**config.mk**
```make
export PLATFORM = asap7
export DESIGN_NAME = pubkey_streamer_flat
export DESIGN_NICKNAME = d
export VERILOG_FILES = /design/src/rtl/pubkey_streamer_if.sv /design/src/rtl/pubkey_streamer.sv /design/src/flat_wrapper.sv
export SDC_FILE = /design/constraint.sdc
export NUM_CORES = 1
export LEC_CHECK = 0
export BUFFER_PORTS_ARGS = -buffer_cell BUFx4_ASAP7_75t_R
export CORE_MARGIN = 2.5
export CORE_UTILIZATION = 57
export CORNER = TC
export CTS_CLUSTER_SIZE = 14
export DETAILED_ROUTE_END_ITERATION = 6
export PLACE_DENSITY = 0.85
export SYNTH_ARGS = -nofsm -noshare
export SYNTH_HDL_FRONTEND = slang
export SYNTH_SLANG_ARGS = --single-unit
```
**constraint.sdc**
```tcl
# times in ps, capacitances in fF
create_clock -name clk -period 330 [get_ports clk]
set_input_delay 16.5 -clock clk [delete_from_list [all_inputs] [get_ports clk]]
set_output_delay 16.5 -clock clk [all_outputs]
set_load 1 [all_outputs]
```
**src/rtl/pubkey_streamer_if.sv**
```systemverilog
// Read port toward the systemizer block memory plus the public-key output stream.
interface pubkey_streamer_if #(
  parameter int W  = 12,
  parameter int AW = 5
);
  logic          rd_en;
  logic [AW-1:0] rd_addr;
  logic [W-1:0]  rd_data;
  logic          pk_valid;
  logic          pk_ready;
  logic [W-1:0]  pk_data;
  logic          pk_last;

  modport master (
    output rd_en, rd_addr, pk_valid, pk_data, pk_last,
    input  rd_data, pk_ready
  );
  modport slave (
    input  rd_en, rd_addr, pk_valid, pk_data, pk_last,
    output rd_data, pk_ready
  );
endinterface

```
**src/rtl/pubkey_streamer.sv**
```systemverilog
// Streams the non-identity columns of the systemized matrix out of the systemizer
// memory as BLOCK-element words, row by row, through a 2-entry skid FIFO.
module pubkey_streamer #(
  parameter int L     = 8,
  parameter int K     = 16,
  parameter int M     = 3,
  parameter int BLOCK = 4
) (
  input  logic              clk,
  input  logic              rst,
  input  logic              start,
  input  logic              sys_done,
  input  logic              sys_success,
  pubkey_streamer_if.master bus,
  output logic              busy,
  output logic              done,
  output logic              error
);
  localparam int W      = BLOCK * M;
  localparam int AW     = $clog2(L * K / BLOCK);
  localparam int NWORDS = L * (K - L) / BLOCK;
  localparam int CW     = $clog2(NWORDS + 1);
  localparam int BW     = $clog2(K / BLOCK + 1);

  localparam logic [CW-1:0] LAST_WORD  = CW'(NWORDS - 1);
  localparam logic [CW-1:0] ALL_WORDS  = CW'(NWORDS);
  localparam logic [BW-1:0] BLK_FIRST  = BW'(L / BLOCK);
  localparam logic [BW-1:0] BLK_LAST   = BW'(K / BLOCK - 1);
  localparam logic [AW-1:0] ADDR_FIRST = AW'(L / BLOCK);
  localparam logic [AW-1:0] ROW_SKIP   = AW'(L / BLOCK + 1);

  localparam logic [1:0] S_IDLE   = 2'd0;
  localparam logic [1:0] S_ARM    = 2'd1;
  localparam logic [1:0] S_STREAM = 2'd2;
  localparam logic [1:0] S_FINISH = 2'd3;

  logic [1:0]          state;
  logic [CW-1:0]       rd_cnt;
  logic [CW-1:0]       out_cnt;
  logic [BW-1:0]       blk;
  logic [AW-1:0]       addr;
  logic                rd_infl;
  logic [1:0][W-1:0]   fifo_mem;
  logic                wr_ptr;
  logic                rd_ptr;
  logic [1:0]          occ;
  logic                valid;
  logic                pop;
  logic                room;
  logic                issue;

  // Issue only if the word still in flight plus the FIFO contents, less this
  // cycle's pop, leaves a free slot for the data this read will return.
  always_comb begin
    valid = (occ != 2'd0);
    pop   = valid & bus.pk_ready;
    room  = ({1'b0, occ} + {2'b0, rd_infl}) < (3'd2 + {2'b0, pop});
    issue = (state == S_STREAM) && (rd_cnt != ALL_WORDS) && room;
  end

  assign bus.rd_en    = issue;
  assign bus.rd_addr  = addr;
  assign bus.pk_valid = valid;
  assign bus.pk_data  = valid ? fifo_mem[rd_ptr] : '0;
  assign bus.pk_last  = valid && (out_cnt == LAST_WORD);
  assign busy         = (state != S_IDLE);
  assign done         = (state == S_FINISH);

  always_ff @(posedge clk) begin
    if (rd_infl) fifo_mem[wr_ptr] <= bus.rd_data;
  end

  always_ff @(posedge clk) begin
    if (rst) begin
      state   <= S_IDLE;
      rd_cnt  <= '0;
      out_cnt <= '0;
      blk     <= '0;
      addr    <= '0;
      rd_infl <= 1'b0;
      wr_ptr  <= 1'b0;
      rd_ptr  <= 1'b0;
      occ     <= 2'd0;
      error   <= 1'b0;
    end else begin
      error   <= 1'b0;
      rd_infl <= issue;
      if (rd_infl) wr_ptr <= ~wr_ptr;
      if (pop)     rd_ptr <= ~rd_ptr;
      occ <= occ + {1'b0, rd_infl} - {1'b0, pop};
      if (pop) out_cnt <= out_cnt + 1'b1;

      // Address walks the right-hand blocks of each row; it holds after the final read.
      if (issue) begin
        rd_cnt <= rd_cnt + 1'b1;
        if (rd_cnt != LAST_WORD) begin
          if (blk == BLK_LAST) begin
            blk  <= BLK_FIRST;
            addr <= addr + ROW_SKIP;
          end else begin
            blk  <= blk + 1'b1;
            addr <= addr + 1'b1;
          end
        end
      end

      case (state)
        S_IDLE:   if (start) state <= S_ARM;
        S_ARM: begin
          if (sys_done) begin
            if (sys_success) begin
              state   <= S_STREAM;
              rd_cnt  <= '0;
              out_cnt <= '0;
              blk     <= BLK_FIRST;
              addr    <= ADDR_FIRST;
              wr_ptr  <= 1'b0;
              rd_ptr  <= 1'b0;
              occ     <= 2'd0;
            end else begin
              error <= 1'b1;
              state <= S_IDLE;
            end
          end
        end
        S_STREAM: if (pop && (out_cnt == LAST_WORD)) state <= S_FINISH;
        default:  state <= S_IDLE;
      endcase
    end
  end
endmodule

```
**src/flat_wrapper.sv**
```systemverilog
// flat-port wrapper written by rule: the top's interface ports become plain ports
module pubkey_streamer_flat 
#(
  parameter int L     = 8,
  parameter int K     = 16,
  parameter int M     = 3,
  parameter int BLOCK = 4
)
  (clk, rst, start, sys_done, sys_success, busy, done, error, bus_rd_en, bus_rd_addr, bus_pk_valid, bus_pk_data, bus_pk_last, bus_rd_data, bus_pk_ready);
  pubkey_streamer_if #(.W((BLOCK * M)), .AW(($clog2(L * K / BLOCK)))) bus_i ();
  input  logic clk;
  input  logic rst;
  input  logic start;
  input  logic sys_done;
  input  logic sys_success;
  output logic busy;
  output logic done;
  output logic error;
  output wire logic [$bits(bus_i.rd_en)-1:0] bus_rd_en;
  output wire logic [$bits(bus_i.rd_addr)-1:0] bus_rd_addr;
  output wire logic [$bits(bus_i.pk_valid)-1:0] bus_pk_valid;
  output wire logic [$bits(bus_i.pk_data)-1:0] bus_pk_data;
  output wire logic [$bits(bus_i.pk_last)-1:0] bus_pk_last;
  input wire logic [$bits(bus_i.rd_data)-1:0] bus_rd_data;
  input wire logic [$bits(bus_i.pk_ready)-1:0] bus_pk_ready;
  assign bus_rd_en = bus_i.rd_en;
  assign bus_rd_addr = bus_i.rd_addr;
  assign bus_pk_valid = bus_i.pk_valid;
  assign bus_pk_data = bus_i.pk_data;
  assign bus_pk_last = bus_i.pk_last;
  assign bus_i.rd_data = bus_rd_data;
  assign bus_i.pk_ready = bus_pk_ready;
  pubkey_streamer #(.L(L), .K(K), .M(M), .BLOCK(BLOCK)) u_core (.clk(clk), .rst(rst), .start(start), .sys_done(sys_done), .sys_success(sys_success), .bus(bus_i), .busy(busy), .done(done), .error(error));
endmodule
```
# Yosys cells after proc, flatten, opt, wreduce, memory -nomap -nowiden
# Cells that the tools add are included.
# classes
add_sub_neg,9
n_lt_le_gt_ge,4
eq_ne,10
mux,43
bitwise,5
n_reduce_logical,10
# op_table
op,n
$mux 5,14
$mux 12,4
$bwmux 24,1
$mux 3,6
$add 5x1->5 const B,3
$mux 2,7
$demux 12 s1,1
$mux 1,9
$ne 2x2->1 const B,3
$pmux 2 s3,1
$add 5x2->5 const B,1
$eq 5x4->1 const B,1
$logic_and 1x1->1,5
$ne 5x4->1 const B,1
$ne 5x5->1 const B,1
$eq 2x2->1 const B,2
$lt 1x2->1 const B,2
$not 1->1,4
$reduce_bool 2->1,2
$add 2x1->3,1
$add 2x1->3 const A,1
$add 3x1->3 const B,1
$eq 3x2->1 const B,1
$lt 3x3->1,1
other kinds (8),8
# word_totals
ff_bits,50
in_bits,18
output_inout_bits,23
elab_cells,93

# Depth between registers and ports, before layout
# logic_depth
ltp_word,9
depth_mapped,7
mapped_depth_nobuf,7

# Least setup slack after synthesis
# No wires, ideal clock.
# synth_path
path_kind,register -> register
startpoint,register u_core.blk[0]
endpoint,"register u_core.addr[4], in the netlist u_core.bus.rd_addr[4]"
setup_time_ps,20.3
arrival_time_ps,257.3
required_ps,309.7
slack_ps,52.4
stages_incl_launch_ff,8
path_buffers,0
synth_period_minus_slack_ps,277.6
path_cell_list,DFFHQNx1 > OR2x2 > OR2x2 > FAx1 > NAND2x1 > OR5x1 > OAI21x1 > AND3x1
# synth_via
elab_chain_len,7
# synth_lines
element,line_no,source
"start, declared",pubkey_streamer.sv:40,logic [BW-1:0] blk;
"start signal, assigned",pubkey_streamer.sv:101,blk <= blk + 1'b1;
$eq 3x2->1 (*),pubkey_streamer.sv:97,if (blk == BLK_LAST) begin
$mux 5 (*),pubkey_streamer.sv:97,
$mux 5 (*),pubkey_streamer.sv:96,if (rd_cnt != LAST_WORD) begin
$mux 5 (*),pubkey_streamer.sv:94,if (issue) begin
$mux 5,pubkey_streamer.sv:111,if (sys_success) begin
$mux 5,pubkey_streamer.sv:110,if (sys_done) begin
$mux 5 (*),pubkey_streamer.sv:107,case (state)
"end signal, assigned",pubkey_streamer.sv:99,addr <= addr + ROW_SKIP;
"end signal, assigned",pubkey_streamer.sv:102,addr <= addr + 1'b1;
"end, declared",pubkey_streamer.sv:41,logic [AW-1:0] addr;
# Mark *: on every way between the ends. The rest lies on a longest branch, timed or not.
# A chain may end at the register's enable or synchronous reset.

# Final worst setup path
# layout_path
startpoint,register u_core.occ[0]
endpoint,output port bus_pk_data[5]
# layout_via
elab_chain_len,2
# layout_lines
element,line_no,source
"start, declared",pubkey_streamer.sv:46,logic [1:0] occ;
"start signal, assigned",pubkey_streamer.sv:90,"occ <= occ + {1'b0, rd_infl} - {1'b0, pop};"
$reduce_bool 2->1,pubkey_streamer.sv:55,valid = (occ != 2'd0);
$mux 12,pubkey_streamer.sv:64,assign bus.pk_data = valid ? fifo_mem[rd_ptr] : '0;
"end, declared",flat_wrapper.sv:22,output wire logic [$bits(bus_i.pk_data)-1:0] bus_pk_data;
# No other way between the ends.

==> impl_results.md <==
- Sink Count: 50
- Pin count of the biggest net entering global routing: 26
- Syn nets: 283
- RSZ-0062 raised after global routing: no
- YS warnings: 1
- M2 wire length: 243 um
- I/O pin cnt: 41
- CTS resizes: 0
- DR vias/cell: 6.106
- Min-delay worst type: input port to flip-flop
- Core ar.: 55.90 um2
- Filler cells: 290
- Worst R2R Path Depth: 7
- Area of the mapped netlist: 33.96 um2
- Drt first-iter violations: 58
- Width of the die: 12.72 um
- Sequential area share after synthesis: 42.94%
- Slew Limit Headroom: 62.98%
- Antenna Nets Post-Route: 0
- Lkg Pwr: 41.72 nW
- Num CTS Buffers: 5
- Dpl hpwl: 446.1 um
- Initial core utilization: 60.75%
- Status: completed
- Post-CTS setup buffer count: 0
- Slew @ Worst Pin: 118.5 ps
- Max Clock Skew: 5.772 ps
- Gr ovfl total: 0
- WP depth: 4
- DRT Pass-1 Iters: 3
- Ant. Diodes: 0
- CP Cell Sequence: AND2x2, INVx1, OA211x2, BUFx4
- Routed WL: 609 um
- Hold depth: 4
- Row count: 27
- Via count: 2351
- Root Buffer: BUFx2
- Max-Cap Viols: 0
- Worst vdd ir: 2.167 mV
- Setup violations, final: 0
- Critical path type: flip-flop to output pin
- Worst R2R Setup Slack: 39 ps
- Setup crit end kind: output pin
- Fin. max-slew vios: 0
- Required @ worst endpoint: 314 ps
- Die height: 12.72 um
- Bufs and invs on worst path: 2
- Residual DRC count: 0
- Avg Inst Size Synth: 0.1286 um2
- CP Max Fanout: 15
- Latest clock arrival within the worst-skew pair: 56 ps
- Layout cell share with drive strength beyond 1: 40.48%
- Setup TNS: 0 ps
- Vias in the first global route: 2231
- Synth Instances: 264
- Routed length on M4: 52 um
- CP max stage delay: 81 ps
- Final period utilization: 94.21%
- Drt wl/cell: 1.582 um
- Total GRT Usage: 4.630%
- Area Growth Syn to Fin: 22.11%
- Tmin final: 310.9 ps
- Worst-path clk slew: 41 ps
- # port buffers: 40
- Pwr Density: 8383 nW/um2
- Startpoint Class: flip-flop
- M3 Routed Length: 283 um
- Netlist cell types: 29
- Die area: 161.7 um2
- H-Tree Depth: 2
- Critical path's slowest cell: DFFHQNx1
- CTS tree: built
- Fin nets: 350
- Final Hold Vio Count: 0
- Fmax: 3.216 GHz
- Clock Tree Buf Depth: 2
- Number of synthesized register bits: 50
- CP delay by family, top: flip-flops
- Global-route wire length before repair: 1010 um
- GP Congestion: 0.5161
- Overall Power: 0.3476 mW
- Arrival time worst endpoint: 294 ps
## cells in the mapped netlist
master	n	area (um2)
NOR2x2	1	0.1458
OR3x1	7	0.6124
OAI21x1	4	0.4666
OA21x2	3	0.3062
OR5x1	2	0.2333
BUFx3	1	0.08748
AO21x2	1	0.1021
DFFHQNx1	50	14.58
OR4x1	4	0.4082
XOR2x2	4	0.6415
BUFx6f	2	0.2916
NAND2x1	24	2.100
AND3x1	9	0.7873
OR2x2	6	0.5249
AOI21x1	4	0.4666
OA33x2	1	0.1458
AND5x1	1	0.1166
FAx1	1	0.2041
NOR2x1	27	2.362
XNOR2x2	5	0.8019
OA211x2	16	1.866
AO21x1	28	2.449
BUFx2	11	0.8019
AND4x1	3	0.3062
INVx1	31	1.356
NOR3x1	1	0.1604
AND4x2	2	0.2333
AND2x2	14	1.225
XNOR2x1	1	0.1750
## worst min-delay path, stage by stage
cell	delay (ps)
BUFx2	13
BUFx4	24
OR3x1	16
AOI21x1	8
## metal layers
metal / global-route usage, % / part of all wire (%)
M4: 1.798 / 8.5
M6: 0 / 0
M3: 8.965 / 46
M5: 1.487 / 4.8
M2: 10.25 / 40
M7: 0 / 0
## power breakdown
part | total (mW) | leakage (nW) | switching, mW | internal [mW]
sequential | 0.217 | 11.1 | 0.0136 | 0.203
clock | 0.0734 | 0.477 | 0.0519 | 0.0215
combinational | 0.0573 | 30.2 | 0.0218 | 0.0355
## worst paths after layout
check,start,end
max,u_core.occ[0],bus_pk_data[5]
min,rst,u_core.rd_cnt[2]
max reg2reg,u_core.blk[0],u_core.bus.rd_addr[4]
min reg2reg,u_core.rd_cnt[2],u_core.rd_cnt[2]
## placed cells by master, fill, tap and decap left out
cell type,n
OA21x2,3
NOR2x1,27
BUFx2,38
AND3x1,9
AND2x2,14
INVx1,31
AO21x1,28
NOR2x2,1
OA211x2,16
AND4x1,3
XOR2x2,4
OR2x2,6
OR3x1,7
FAx1,1
XNOR2x1,1
AO21x2,1
OR4x1,4
OAI21x1,4
NAND2x1,24
OR5x1,2
AND5x1,1
NOR3x1,1
AND4x2,2
OA33x2,1
BUFx4,40
XNOR2x2,5
DFFHQNx1,50
AOI21x1,4
BUFx3,3
## cell type report
class	count	area, um2	area share (%)
multi-input cells	169	16.84	40.61
repair buffers	74	6.605	15.93
well taps	54	1.575	3.797
flip-flops and latches	50	14.58	35.16
clock buffers	7	0.5103	1.231
inverters	31	1.356	3.270
## logic make-up after synthesis
logic type / synth area share [%]
AND/OR/NAND/NOR: 27.14
AO/OA/AOI/OAI: 17.09
flip-flops: 42.94
buffers and inverters: 7.471
XOR/XNOR: 4.766
adder cells (fa/ha/maj): 0.6011
## registers in the layout, summed over array words and instances, names as in the netlist
signal	flops
u_core.occ	2
u_core.out_cnt	5
u_core.error	1
u_core.fifo_mem	24
u_core.rd_ptr	1
u_core.rd_cnt	5
u_core.wr_ptr	1
u_core.bus.rd_addr	5
u_core.blk	3
u_core.state	2
u_core.rd_infl	1
## metrics by stage
step	setup WS, ps	hold slack [ps]	area [um2]	util [%]	instances
6_report	19.10	2.327	41.47	74.18	385
5_1_grt	3.930	0.3647	41.47	74.18	385
4_1_cts	19.44	0.3447	41.32	73.92	383
3_5_place_dp	44.02	38.65	38.70	69.22	347
3_3_place_gp	48.41	38.27	38.70	69.22	347
2_1_floorplan	52.38	11.21	33.96	-	264
## what timing repair did
action                     in CTS  in global routing
setup endpoints to repair       0                  0
hold buffers                   29                  2
hold endpoints to repair       29                  3
(Power assumes the default switching activity.)
